[config.mk]
export PLATFORM = ihp-sg13g2
export DESIGN_NAME = shared_l3_rr
export DESIGN_NICKNAME = d
export VERILOG_FILES = /design/src/rtl/l3_pkg.sv /design/src/rtl/shared_l3_rr_arb.sv /design/src/rtl/shared_l3_rr.sv
export SDC_FILE = /design/constraint.sdc
export NUM_CORES = 1
export LEC_CHECK = 0
export BUFFER_PORTS_ARGS = -buffer_cell sg13g2_buf_4
export CORE_ASPECT_RATIO = 1.25
export CORE_UTILIZATION = 45
export DETAILED_ROUTE_END_ITERATION = 16
export PLACE_DENSITY_LB_ADDON = 0.08
export RECOVER_POWER = 25
export SETUP_SLACK_MARGIN = 0.02
export SYNTH_ARGS = -nofsm -noshare
export SYNTH_HDL_FRONTEND = slang
export SYNTH_HIERARCHICAL = 1
export SYNTH_SLANG_ARGS = --single-unit
export TNS_END_PERCENT = 50
[constraint.sdc]
create_clock -name clk -period 3.5 [get_ports clk]
set_input_delay 0 -clock clk [delete_from_list [all_inputs] [get_ports clk]]
set_output_delay 0 -clock clk [all_outputs]
set_load 0.01 [all_outputs]
[src/rtl/l3_pkg.sv]
// Shared definitions for the shared last-level cache slice:
// FSM state encoding, counter width and a constant log2 helper.
package l3_pkg;

  localparam int CNT_W = 16;

  typedef enum logic [2:0] {
    S_IDLE,
    S_LOOKUP,
    S_MEM_REQ,
    S_MEM_WAIT,
    S_RESP
  } state_t;

  // Ceiling log2, usable in constant expressions.
  function automatic int clog2(input int v);
    int r;
    r = 0;
    for (int k = 0; k < 32; k++) begin
      if ((1 << r) < v) r++;
    end
    return r;
  endfunction

endpackage

[src/rtl/shared_l3_rr_arb.sv]
// Round-robin arbiter: grants the first requester at or above the
// pointer (wrapping), and moves the pointer past it on advance.
// Ports:
//   clk, rst_n   clock, synchronous active-low reset
//   req          per-requester request lines
//   advance      commit the current grant (pointer update)
//   grant        one-hot grant, combinational from req/pointer
//   grant_idx    binary index of the granted requester
module rr_arbiter
  import l3_pkg::*;
#(
  parameter int N = 6,
  localparam int IW = (N > 1) ? clog2(N) : 1
) (
  input  logic          clk,
  input  logic          rst_n,
  input  logic [N-1:0]  req,
  input  logic          advance,
  output logic [N-1:0]  grant,
  output logic [IW-1:0] grant_idx
);

  logic [IW-1:0] ptr;
  logic          found;
  int            cand;

  always_comb begin
    grant     = '0;
    grant_idx = '0;
    found     = 1'b0;
    cand      = 0;
    for (int k = 0; k < N; k++) begin
      cand = int'(ptr) + k;
      if (cand >= N) cand = cand - N;
      if (!found && req[cand]) begin
        found       = 1'b1;
        grant[cand] = 1'b1;
        grant_idx   = IW'(cand);
      end
    end
  end

  always_ff @(posedge clk) begin
    if (!rst_n) begin
      ptr <= '0;
    end else if (advance && found) begin
      if (grant_idx == IW'(N - 1)) ptr <= '0;
      else ptr <= grant_idx + IW'(1);
    end
  end

endmodule

[src/rtl/shared_l3_rr.sv]
// Shared direct-mapped write-through LLC slice, round-robin arbitrated.
// Ports:
//   clk, rst_n                  clock, synchronous active-low reset
//   req_valid/we/addr/wdata     packed per-core request channel
//   req_ready                   one-hot grant pulse
//   resp_valid, resp_rdata      one-hot completion pulse and read data
//   mem_req_*                   valid/ready request to memory controller
//   mem_resp_valid/rdata        read data returning from memory
//   hit_count, miss_count       saturating hit / read-miss counters
module shared_l3_rr
  import l3_pkg::*;
#(
  parameter int N_CORES = 6,
  parameter int ADDR_W  = 8,
  parameter int DATA_W  = 8,
  parameter int LINES   = 16
) (
  input  logic                      clk,
  input  logic                      rst_n,
  input  logic [N_CORES-1:0]        req_valid,
  input  logic [N_CORES-1:0]        req_we,
  input  logic [N_CORES*ADDR_W-1:0] req_addr,
  input  logic [N_CORES*DATA_W-1:0] req_wdata,
  output logic [N_CORES-1:0]        req_ready,
  output logic [N_CORES-1:0]        resp_valid,
  output logic [DATA_W-1:0]         resp_rdata,
  output logic                      mem_req_valid,
  output logic                      mem_req_we,
  output logic [ADDR_W-1:0]         mem_req_addr,
  output logic [DATA_W-1:0]         mem_req_wdata,
  input  logic                      mem_req_ready,
  input  logic                      mem_resp_valid,
  input  logic [DATA_W-1:0]         mem_resp_rdata,
  output logic [CNT_W-1:0]          hit_count,
  output logic [CNT_W-1:0]          miss_count
);

  localparam int IDX_W = clog2(LINES);
  localparam int TAG_W = ADDR_W - IDX_W;
  localparam int CI_W  = (N_CORES > 1) ? clog2(N_CORES) : 1;

  state_t state;
  state_t next_state;

  logic [N_CORES-1:0] arb_grant;
  logic [CI_W-1:0]    arb_idx;
  logic               take;

  logic [CI_W-1:0]    core_q;
  logic               we_q;
  logic [ADDR_W-1:0]  addr_q;
  logic [DATA_W-1:0]  wdata_q;
  logic [DATA_W-1:0]  rdata_q;

  logic [LINES-1:0]   valid_q;
  logic [TAG_W-1:0]   tag_mem  [LINES];
  logic [DATA_W-1:0]  data_mem [LINES];

  logic [IDX_W-1:0]   idx;
  logic [TAG_W-1:0]   tag;
  logic               hit;

  assign idx = addr_q[IDX_W-1:0];
  assign tag = addr_q[ADDR_W-1:IDX_W];
  assign hit = valid_q[idx] && (tag_mem[idx] == tag);

  // A grant is only committed while idle and out of reset.
  assign take = rst_n && (state == S_IDLE) && (|req_valid);

  rr_arbiter #(.N(N_CORES)) u_arb (
    .clk       (clk),
    .rst_n     (rst_n),
    .req       (req_valid),
    .advance   (take),
    .grant     (arb_grant),
    .grant_idx (arb_idx)
  );

  // State register
  always_ff @(posedge clk) begin
    if (!rst_n) state <= S_IDLE;
    else state <= next_state;
  end

  // Next-state logic
  always_comb begin
    next_state = state;
    unique case (state)
      S_IDLE: begin
        if (|req_valid) next_state = S_LOOKUP;
      end
      S_LOOKUP: begin
        if (!we_q && hit) next_state = S_RESP;
        else next_state = S_MEM_REQ;
      end
      S_MEM_REQ: begin
        if (mem_req_ready) begin
          if (we_q) next_state = S_RESP;
          else next_state = S_MEM_WAIT;
        end
      end
      S_MEM_WAIT: begin
        if (mem_resp_valid) next_state = S_RESP;
      end
      S_RESP: begin
        next_state = S_IDLE;
      end
      default: next_state = S_IDLE;
    endcase
  end

  // Outputs; everything is forced quiet while reset is asserted.
  always_comb begin
    req_ready     = '0;
    resp_valid    = '0;
    resp_rdata    = '0;
    mem_req_valid = 1'b0;
    mem_req_we    = 1'b0;
    mem_req_addr  = '0;
    mem_req_wdata = '0;
    if (rst_n) begin
      unique case (state)
        S_IDLE: begin
          req_ready = arb_grant;
        end
        S_MEM_REQ: begin
          mem_req_valid = 1'b1;
          mem_req_we    = we_q;
          mem_req_addr  = addr_q;
          mem_req_wdata = wdata_q;
        end
        S_RESP: begin
          resp_valid = N_CORES'(1) << core_q;
          resp_rdata = rdata_q;
        end
        default: begin
        end
      endcase
    end
  end

  // Request latch, valid bits, response data and counters.
  always_ff @(posedge clk) begin
    if (!rst_n) begin
      core_q     <= '0;
      we_q       <= 1'b0;
      addr_q     <= '0;
      wdata_q    <= '0;
      rdata_q    <= '0;
      valid_q    <= '0;
      hit_count  <= '0;
      miss_count <= '0;
    end else begin
      unique case (state)
        S_IDLE: begin
          if (take) begin
            core_q  <= arb_idx;
            we_q    <= req_we[arb_idx];
            addr_q  <= req_addr[arb_idx*ADDR_W +: ADDR_W];
            wdata_q <= req_wdata[arb_idx*DATA_W +: DATA_W];
          end
        end
        S_LOOKUP: begin
          if (hit) begin
            if (hit_count != '1) hit_count <= hit_count + CNT_W'(1);
            if (!we_q) rdata_q <= data_mem[idx];
          end else if (!we_q) begin
            if (miss_count != '1) miss_count <= miss_count + CNT_W'(1);
          end
        end
        S_MEM_REQ: begin
          if (mem_req_ready && we_q) rdata_q <= '0;
        end
        S_MEM_WAIT: begin
          if (mem_resp_valid) begin
            valid_q[idx] <= 1'b1;
            rdata_q      <= mem_resp_rdata;
          end
        end
        default: begin
        end
      endcase
    end
  end

  // Tag/data arrays carry no reset; the valid bits guard them.
  always_ff @(posedge clk) begin
    if (rst_n && (state == S_LOOKUP) && we_q && hit) begin
      data_mem[idx] <= wdata_q;
    end
    if (rst_n && (state == S_MEM_WAIT) && mem_resp_valid) begin
      data_mem[idx] <= mem_resp_rdata;
      tag_mem[idx]  <= tag;
    end
  end

endmodule

==> results of run 1 <==
cells in the final DEF, fill, tap and decap left out, types with 12 or more instances in the layout:
cell	count
a21o_1	24
a21oi_1	28
a221oi_1	16
a22oi_1	149
and2_1	68
and3_1	15
and4_1	12
buf_1	165
buf_16	49
buf_4	141
dfrbpq_1	278
dlygate4sd2_1	18
inv_1	175
mux2_1	121
mux4_1	86
nand2_1	41
nand3_1	47
nand4_1	13
nor2_1	83
nor3_1	20
nor4_1	16
o21ai_1	63
tiehi	278
power breakdown:
part	internal, mW	switching, mW
registers	4.62	0.215
clock network	2.04	1.00
logic	1.74	1.55
total	8.40	2.77
sequential cells by signal, summed over array words and instances, names as in the netlist, named ones only:
register	count
we_q	1
wdata_q	8
u_arb/ptr	3
hit_count	16
state	3
rdata_q	8
addr_q	8
miss_count	16
core_q	3
valid_q	16
data_mem	128
tag_mem	64
logic make-up after synthesis:
group | count (synthesis) | share of synthesized area, %
muxes | 213 | 19.3
AOI/OAI and AO/OA | 283 | 10.4
buffers and inverters | 338 | 11.1
DFF | 278 | 47.0
xor gates and xnor gates | 4 | 0.200
other | 2 | 0.0501
and+or+nand+nor | 368 | 11.9
worst min-delay path: cells and delay by family:
kind            cells  cell delay, ns
buf+inv             1            0.06
compound gates      1            0.06
simple gates        2            0.16
timing repair:
action / in CTS / in global routing
gates resized for setup: 0 / 0
endpoints found under the hold margin: 1 / 0
setup buffers: 0 / 0
hold buffers: 1 / 0
final cells by class:
class / count / share of cell area, %
Multi-Input combinational cell: 868 / 35.2
Timing Repair Buffer: 328 / 10.3
Clock inverter: 1 / 0.0210
Sequential cell: 278 / 39.4
Inverter: 177 / 2.80
Tie cell: 278 / 5.84
Clock buffer: 49 / 6.44
worst max path at each step:
stage	end	cells past startpoint
final	wdata_q[6]$_SDFFE_PN0P_	13
after CTS	wdata_q[6]$_SDFFE_PN0P_	13
after floorplan	register	13
after global placement	wdata_q[4]$_SDFFE_PN0P_	13
after detailed placement	wdata_q[6]$_SDFFE_PN0P_	13
after global routing	wdata_q[5]$_SDFFE_PN0P_	13
metrics by stage:
step           hold slack, ns  cell area, sq um  utilization, %  std cells  power (mW)
6_report               0.0566             34500            54.5       1979        11.2
5_1_grt                0.0218             34500            54.5       1979        11.6
4_1_cts                0.0114             34700            54.8       1979        11.2
3_5_place_dp            0.222             32500            51.3       1928        8.16
3_3_place_gp            0.218             32500            51.3       1928        8.13
2_1_floorplan          0.0874             31000               -       1762        7.51
layer usage:
metal	up-vias	part of all wire [%]
Metal5	-	0
Metal3	270	42
Metal2	5798	55
Metal4	0	3.3
Metal1	6286	-
==> metrics.md, run 1 <==
| Metric | Value |
|---|---|
| Slowest CP cell | `mux4_1` |
| Req. time, crit path | `3.64 ns` |
| Busiest grt layer | `Metal2` |
| Layout cell share with drive strength beyond 1 | `11.2%` |
| Crit path max-delay family | `buffers and inverters` |
| Vias in the first global route | `12.7k` |
| Peak VDD IR | `9.85 mV` |
| Critical path origin | `u_arb/ptr[1]$_SDFFE_PN0P_` |
| Metal4 wire length | `2130 microns` |
| Min Tclk post-route | `between 2 and 3 ns` |
| Worst setup margin | `0.567 ns` |
| First-pass GRT wire length | `96600 microns` |
| Hpwl dp | `51200 microns` |
| Worst hold start | `mem_resp_rdata[1]` |
| GR Util Metal2 | `26.4%` |
| Metal2 WL | `35800 microns` |
| Syn avg cell area | `19.5 sq um` |
| Vias per Instance | `6.24` |
| Power Density | `323 nW/um^2` |
| Hold Vio Cnt, Final | `0` |
| Starting density of the core | `45.8%` |
| Routed WL | `64900 microns` |
| Crit path launch type | `register` |
| R2R setup slack | `0.57 ns` |
| Worst Hold End | `rdata_q[1]$_SDFFE_PN0P_` |
| Total number of yosys warnings | `4` |
| Seq/Total Area, Yosys | `between 40% and 50%` |
| Worst path max stage delay | `~0.30 ns` |
| CTS tree | `done` |
| Routed vias | `about 12k` |
| Most frequent cells after synthesis | `278 x dfrbpq_1, 175 x inv_1, 149 x a22oi_1` |
| Clk slew on worst S/H paths | `roughly 0.03 ns` |
| Drt drc | `0` |
| # rows | `74` |
| Metal3 wire length | `27000 microns` |
| Nets | `2095` |
| Total clock buffers created by CTS | `44` |
| HP Class | `in -> reg` |
| Mapped cell area | `between 20000 and 30000 sq um` |
| # Max-Cap Violations | `0` |
| Synth Flop Type | `dfrbpq_1` |
| Count leader, synth | `dfrbpq_1` |
| Clock skew | `0.00767 ns` |
| GRT Metal4 Usage | `less than 1%` |
| Slew margin rel. | `72.5%` |
| CTS Sinks | `278` |
| Largest net degree at the start of global routing | `9` |
| Achievable Freq | `341 MHz` |
| # H-tree levels | `3` |
| Antenna violations before repair | `0` |
| Initial DRT Pass Iterations | `4` |
| CTS Root Cell | `buf_16` |
| DIE AREA | `83600 sq um` |
| Top-area cell type share of the netlist area | `about 47%` |
| Pre-CTS setup slack | `0.581 ns` |
| # IOs | `between 150 and 200` |
| Leak Pwr | `2000 nW` |
| Yosys reg bits | `278` |
| Die Span Y | `approximately 320 microns` |
| Fin crit share | `83.8%` |
| Metal3 Use GR | `14.9%` |
| Crit path kind | `reg -> reg` |
| Worst Max-Slew Pin Slew | `0.689 ns` |
| Crit path buffers/inverters | `4` |
| # Taps | `0` |
| Largest area contributor in the netlist | `dfrbpq_1` |
| Antenna cells | `0` |
| Final setup TNS | `0 ns` |
| Congestion Overflow GR | `0` |
| Critical Path Fanout Max | `8` |
| Worst reg-to-reg path cell count | `13` |
| Max Root-Sink Buffers | `3` |
| Core region area | `around 63000 sq um` |
| RR Endpoint | `wdata_q[6]$_SDFFE_PN0P_` |
| RSZ-0062 raised after global routing | `false` |
| Post-DRT Antenna Nets | `0` |
| Synth top area cells | `dfrbpq_1 47%, mux4_1 11%, mux2_1 7.6%` |
| Register area | `13600 sq um` |
| Max-fanout violation count | `0` |
| Worst setup EP type | `register` |
| Cell count after synthesis | `around 1.5k` |
| RD Place Congestion | `a little under 0.5` |
| Outcome | `complete, no violations` |
| Yosys cell types | `37` |
| GRT Resource Usage Total | `just over 10%` |
| Endpoints failing setup | `0` |
| # fillers | `3475` |
| Insertion delay to the later sink of the worst-skew pair | `0.27 ns` |
| Min-Delay Path Depth | `4` |
| FF-to-FF Start | `u_arb/ptr[1]$_SDFFE_PN0P_` |
| Die Span X | `262 microns` |
| Crit-path cells | `buf_1 -> mux4_1 -> mux2_2 -> nor4_2 -> and4_1 -> or3_1 -> nand2_1 -> inv_1 -> buf_2 -> buf_1 -> mux4_1 -> a22oi_1 -> o21ai_1` |
| 1st-iter DRT viols | `roughly 670` |
| Area of the multi-input gates | `12100 sq um` |
| PortBufs | `189` |
| Max-slew violation count | `0` |
| Area added between synthesis and finish | `19.0%` |
| Arr. time, crit path | `3.07 ns` |
| Wire per inst | `32.8 microns` |
Power figures use the tool's default switching activity.
==> inputs of run 2 (changes only) <==
ABC_AREA = 1   (was not set)
clock period = 3 ns   (was 3.5 ns; I/O delays follow)
==> run 2 against run 1 <==
Global-route usage is 0.70 points higher. Hold slack hardly changed. First-iteration DRC count increased by 68%. Flip-flop and latch count stayed put. Clock power increased by 16%. Area after synthesis is 2.3% higher. Critical endpoint is now wdata_q[7]$_SDFFE_PN0P_. Largest cell class unchanged. Sequential share of layout area decreased by 1.9 points.
==> metrics.md, run 2 <==
| Metric | Value |
|---|---|
| Top-area cell type share of the netlist area | `45.9%` |
| Achievable Freq | `368 MHz` |
| Min Tclk post-route | `2.72 ns` |
| Worst path max stage delay | `around 0.23 ns` |
| Count leader, synth | `nand2_1` |
| Worst hold start | `req_wdata[26]` |
| RD Place Congestion | `0.666` |
| Clock skew | `0.00620 ns` |
| Crit path kind | `reg -> reg` |
| Vias per Instance | `5.65` |
| Arr. time, crit path | `between 2 and 3 ns` |
| Layout cell share with drive strength beyond 1 | `8.09%` |
| Compound-gate portion of the synthesized area | `11.8%` |
| Largest registers | `data_mem (128), tag_mem (64)` |
| Min-Delay Path Depth | `4` |
| Drt drc | `0` |
| 1st-iter DRT viols | `approximately 1.1k` |
| Max-fanout violation count | `0` |
| Post-synthesis simple-gate area fraction | `31.5%` |
| Core region area | `between 60000 and 70000 sq um` |
| Insertion delay to the later sink of the worst-skew pair | `0.27 ns` |
| DIE AREA | `85200 sq um` |
| Largest area contributor in the netlist | `dfrbpq_1` |
| R2R setup slack | `0.28 ns` |
| Antenna cells | `0` |
| FF-to-FF Start | `u_arb/ptr[0]$_SDFFE_PN0P_` |
| Area added between synthesis and finish | `22.2%` |
| Final setup TNS | `0 ns` |
| Routed vias | `15.4k` |
| Req. time, crit path | `3.14 ns` |
| Vias in the first global route | `15.7k` |
| First-pass GRT wire length | `roughly 110000 microns` |
| Leak Pwr | `1950 nW` |
| Hpwl dp | `56300 microns` |
| Commonest non-fill, non-tap cell in the layout | `nand2_1` |
| CTS Sinks | `278` |
| Slew margin rel. | `81.0%` |
| CTS Root Cell | `buf_16` |
| Initial DRT Pass Iterations | `5` |
| Crit path launch type | `register` |
| PortBufs | `between 150 and 200` |
| Power Density | `404 nW/um^2` |
| Most frequent cells after synthesis | `519 x nand2_1, 278 x dfrbpq_1, 261 x nand3_1` |
| Die Span X | `265 microns` |
| Total power | `between 10 and 15 mW` |
| Synth top area cells | `dfrbpq_1 46%, nand2_1 13%, nand3_1 8.0%` |
| CTS tree | `done` |
| Die Span Y | `322 microns` |
| # fillers | `3776` |
| Worst reg-to-reg path cell count | `21` |
| Max FFs per register | `about 130` |
| Mux contribution to synthesized area | `1.22%` |
| Hold-fix buffer count after cts | `0` |
| Main combinational cell family by area after synthesis | `simple AND/OR/NAND/NOR gates` |
| Starting density of the core | `45.7%` |
| Total clock buffers created by CTS | `44` |
| Register area | `13600 sq um` |
| # rows | `75` |
| WP depth | `21` |
| Mapped cell area | `29700 sq um` |
| Commonest non-fill, non-tap cells in the layout | `519 x nand2_1, 278 x dfrbpq_1, 278 x tiehi, 261 x nand3_1, 225 x buf_1` |
| Post-layout instance area | `36300 sq um` |
| Antenna violations before repair | `0` |
| Critical Path Fanout Max | `8` |
| Wire per inst | `between 20 and 30 microns` |
| Fin crit share | `90.6%` |
| Outcome | `complete, no violations` |
| Worst Max-Slew Pin Slew | `0.478 ns` |
| Total number of yosys warnings | `4` |
| Worst Hold End | `wdata_q[2]$_SDFFE_PN0P_` |
| Syn avg cell area | `13.5 sq um` |
| GRT Resource Usage Total | `10.8%` |
| Crit path max-delay family | `buffers and inverters` |
| # Max-Cap Violations | `0` |
| Xor/xnor cell area share of the yosys netlist | `0.391%` |
| Slowest CP cell | `dfrbpq_1` |
| # IOs | `between 150 and 200` |
| Synth Flop Type | `dfrbpq_1` |
| WHS | `0.0561 ns` |
| # Taps | `0` |
| Largest net degree at the start of global routing | `9` |
| Hold Vio Cnt, Final | `0` |
| Worst setup EP type | `register` |
| Area of the multi-input gates | `13300 sq um` |
| RSZ-0062 raised after global routing | `false` |
| RR Endpoint | `wdata_q[7]$_SDFFE_PN0P_` |
| Yosys cell types | `34` |
| Peak VDD IR | `13.8 mV` |
| Cell count after synthesis | `2195` |
| Clk slew on worst S/H paths | `0.03 ns` |
| Crit-path cells | `buf_1 -> nand2_2 -> nor2_2 -> nor2_2 -> nand3_1 -> nand3_1 -> nand3_1 -> buf_4 -> inv_1 -> nand2_1 -> inv_1 -> o21ai_1 -> nand2_2 -> inv_1 -> buf_1 -> buf_1 -> a21oi_1 -> o21ai_1 -> o21ai_1 -> a221oi_1 -> nor2_1` |
| Yosys reg bits | `278` |
| # H-tree levels | `3` |
| Congestion Overflow GR | `0` |
| Area post-placement | `between 30000 and 40000 sq um` |
| Post-DRT Antenna Nets | `0` |
| Endpoints failing setup | `0` |
| Seq/Total Area, Yosys | `a little under half` |
| Biggest register | `data_mem` |
| Nets | `2847` |
| Crit path buffers/inverters | `7` |
| Routed WL | `70400 microns` |
| Max Root-Sink Buffers | `3` |
| HP Class | `in -> reg` |
| Max-slew violation count | `0` |
## run 2: through the flow
stage	util, %	setup WS (ns)	cells
2_1_floorplan	-	0.803	2471
3_3_place_gp	52.8	0.375	2679
3_5_place_dp	52.8	0.298	2679
4_1_cts	56.2	0.282	2729
5_1_grt	55.9	0.0234	2731
6_report	55.9	0.281	2731
## run 2: final cells by class
| cell class | instances | area share [%] |
|---|---|---|
| Multi-Input combinational cell | 1546 | 36.7 |
| Inverter | 187 | 2.88 |
| Tie cell | 278 | 5.56 |
| Clock inverter | 1 | 0.0200 |
| Sequential cell | 278 | 37.6 |
| Timing Repair Buffer | 392 | 11.1 |
| Clock buffer | 49 | 6.13 |
## run 2: worst max path at each step
stage	start	to
2_1_floorplan	u_arb/ptr[1]$_SDFFE_PN0P_	register
3_3_place_gp	u_arb/ptr[0]$_SDFFE_PN0P_	register
3_5_place_dp	u_arb/ptr[0]$_SDFFE_PN0P_	addr_q[7]$_SDFFE_PN0P_
4_1_cts	u_arb/ptr[0]$_SDFFE_PN0P_	addr_q[7]$_SDFFE_PN0P_
5_1_grt	u_arb/ptr[0]$_SDFFE_PN0P_	wdata_q[7]$_SDFFE_PN0P_
6_report	u_arb/ptr[0]$_SDFFE_PN0P_	wdata_q[7]$_SDFFE_PN0P_
## run 2: what timing repair did
action,CTS,global route
endpoints found under the setup margin,0,17
setup buffers,0,2
gates resized for setup,0,0
## run 2: power breakdown
part           switching (mW)  internal, mW
sequential              0.218          5.71
combinational            3.38          1.80
clock                    1.16          2.38
## run 2: worst register-to-register path, stage delays in order (launching register included)
cell and delay [ns]:
dfrbpq_1 0.23, buf_1 0.19, nand2_2 0.10, nor2_2 0.15, nor2_2 0.07, nand3_1 0.05
nand3_1 0.14, nand3_1 0.09, buf_4 0.11, inv_1 0.03, nand2_1 0.06, inv_1 0.12
o21ai_1 0.14, nand2_2 0.14, inv_1 0.16, buf_1 0.20, buf_1 0.18, a21oi_1 0.10
o21ai_1 0.05, o21ai_1 0.07, a221oi_1 0.16, nor2_1 0.06
## run 2: kinds of logic (layout without fill, tap and decap cells)
family                 Yosys count  after routing
AND/OR/NAND/NOR               1150           1150
flip-flops                     278            278
XOR/XNOR                         8              8
buffers and inverters          369            629
AO/OA/AOI/OAI                  368            368
multiplexers                    20             20
other                            2            278
## run 2: per-layer routing
metal	routed length [microns]	vias to the layer above	global-route usage (%)	share of wire (%)
Metal3	32800	331	18.0	47
Metal2	35600	6997	25.7	51
Metal5	16	-	0	0.023
Metal4	2000	4	0.115	2.8
Metal1	-	8095	-	-
==> inputs of run 3 (changes only) <==
CORE_MARGIN = 20   (was not set)
CORE_UTILIZATION = 60   (was 45)
==> run 3 against run 2 <==
Clock-buffer cell count did not move. Final area shrank 0.56%. Core utilization grew 18 points. Total power is 2.0% lower. Combinational power about the same. Critical path type unchanged. Hold slack worse by 0.028 ns. Worst setup slack better by 0.012 ns. Flip-flop and latch count is the same. Clock power is 7.9% lower. Sequential power is essentially flat. Global-route usage up 2.0 points. Register-to-register slack about the same.
==> metrics.md, run 3 (synthesized netlist as in run 2, its figures left out) <==
| Metric | Value |
|---|---|
| Outcome | `complete, no violations` |
| Starting density of the core | `60.8%` |
| Wire per inst | `roughly 25 microns` |
| # H-tree levels | `3` |
| # Max-Cap Violations | `0` |
| Slowest CP cell | `dfrbpq_1` |
| Max-slew violation count | `0` |
| Total clock buffers created by CTS | `44` |
| Die Span X | `239 microns` |
| Max FFs per register | `128` |
| Insertion delay to the later sink of the worst-skew pair | `about 0.31 ns` |
| Metal4 wire length | `4490 microns` |
| Routed WL | `68700 microns` |
| DIE AREA | `approximately 70000 sq um` |
| Core region area | `48800 sq um` |
| Worst Max-Slew Pin Slew | `0.405 ns` |
| Post-layout instance area | `36100 sq um` |
| Nets | `2849` |
| Die Span Y | `289 microns` |
| Min Tclk post-route | `2.71 ns` |
| GRT Resource Usage Total | `12.8%` |
| Metal2 WL | `32600 microns` |
| Hpwl dp | `approximately 54000 microns` |
| Cell repeated most along the worst path | `inv_1` |
| Clock skew | `0.0105 ns` |
| RD Place Congestion | `0.648` |
| HP Class | `in -> reg` |
| Critical Path Fanout Max | `8` |
| CTS tree | `done` |
| First-pass GRT wire length | `~110000 microns` |
| Max Root-Sink Buffers | `3` |
| Clk slew on worst S/H paths | `0.03 ns` |
| Arr. time, crit path | `2.89 ns` |
| WHS | `approximately 0.028 ns` |
| Peak VDD IR | `18.1 mV` |
| Largest net degree at the start of global routing | `9` |
| Antenna violations before repair | `0` |
| PortBufs | `189` |
| Post-DRT Antenna Nets | `0` |
| Drt drc | `0` |
| Leak Pwr | `995 nW` |
| Util after Layout | `73.9%` |
| Area post-placement | `34200 sq um` |
| Commonest non-fill, non-tap cells in the layout | `519 x nand2_1, 278 x dfrbpq_1, 278 x tiehi, 261 x nand3_1, 231 x buf_1` |
| # fillers | `2318` |
| Total power | `14.4 mW` |
| RSZ-0062 raised after global routing | `false` |
| Fin crit share | `90.2%` |
| Crit path kind | `reg -> reg` |
| Commonest non-fill, non-tap cell in the layout | `nand2_1` |
| Power Density | `398 nW/um^2` |
| CTS Sinks | `278` |
| Vias in the first global route | `15.6k` |
| Post-CTS sizing | `0` |
| Antenna cells | `0` |
| Vias per Instance | `5.83` |
| Initial DRT Pass Iterations | `5` |
| Metal3 wire length | `31500 microns` |
| Biggest register | `data_mem` |
| Layout cell share with drive strength beyond 1 | `under 10%` |
| Final setup TNS | `0 ns` |
| Area added between synthesis and finish | `21.6%` |
| Routed vias | `15.9k` |
| Achievable Freq | `around 370 MHz` |
| Endpoints failing setup | `0` |
| 1st-iter DRT viols | `1046` |
| # rows | `65` |
| Slew margin rel. | `83.8%` |
| # IOs | `190` |
| Congestion Overflow GR | `0` |
| Worst setup EP type | `register` |
| CTS Root Cell | `buf_8` |
| Req. time, crit path | `3.18 ns` |
| Crit path launch type | `register` |
| Max-fanout violation count | `0` |
| Largest registers | `data_mem (128), tag_mem (64)` |
| Hold Vio Cnt, Final | `0` |
| Crit-path cells | `buf_1 -> nor2_1 -> inv_1 -> nand2_1 -> nor2_1 -> nand2_1 -> nand3_1 -> inv_1 -> nand2_1 -> inv_1 -> a21oi_1 -> o21ai_1 -> nor2_1 -> inv_1 -> inv_1 -> buf_1 -> buf_1 -> a21oi_1 -> o21ai_1 -> o21ai_1 -> a221oi_1 -> nor2_1` |
| # Taps | `0` |
| Worst path max stage delay | `about 0.23 ns` |
==> run 3: cell types whose count changed in the layout (fill, tap and decap cells not counted), sizes merged <==
cell / previous run / this run
buf: 408 / 415
dlygate4sd3: 0 / 5
dlygate4sd2: 33 / 23
==> run 3: cell type report <==
class	count	area (sq um)	area share, %
sequential	278	13600	37.8
multi-input combinational	1546	13300	36.9
timing repair buffer	394	4040	11.2
clock buffer	49	2030	5.62
tie	278	2020	5.59
inverter	187	1040	2.89
clock inverter	1	7.26	0.0201
==> run 3: worst paths after layout <==
check | start | endpoint | slack, ns | cells after the start
max | u_arb/ptr[0]$_SDFFE_PN0P_ | wdata_q[7]$_SDFFE_PN0P_ | 0.29 | 22
min | req_wdata[34] | wdata_q[2]$_SDFFE_PN0P_ | 0.03 | 5
max reg2reg | u_arb/ptr[0]$_SDFFE_PN0P_ | wdata_q[7]$_SDFFE_PN0P_ | 0.29 | 22
min reg2reg | data_mem[10][3]$_DFFE_PP_ | data_mem[10][3]$_DFFE_PP_ | 0.28 | 2
==> run 3: worst max-delay path, delay by kind of cell, from the launching register on <==
kind | cells | cell delay [ns]
and+or+nand+nor | 8 | 0.74
DFF | 1 | 0.23
buffers and inverters | 8 | 1.07
AOI/OAI and AO/OA | 6 | 0.54
==> run 3: stage by stage <==
stage          std cells  worst slack (ns)
5_1_grt             2733            0.0378
6_report            2733             0.293
4_1_cts             2731             0.297
3_3_place_gp        2676             0.492
2_1_floorplan       2471             0.803
3_5_place_dp        2676             0.306
==> run 3: power breakdown <==
part	switching [mW]	internal [mW]	total [mW]
Clock	1.11	2.15	3.26
Combinational	3.36	1.80	5.16
Sequential	0.224	5.71	5.93
Total	4.70	9.66	14.4
==> run 3: what timing repair did <==
action,4_1_cts,5_1_grt
setup buffers,0,2
hold buffers,5,0
endpoints found under the hold margin,4,0
setup endpoints to repair,0,3
==> run 3: routing by layer <==
metal,part of all wire [%],up-vias,GRT usage [%]
Metal4,6.5,10,0.698
Metal3,46,629,20.8
Metal1,-,8101,-
Metal5,0.090,-,0
Metal2,48,7206,31.0
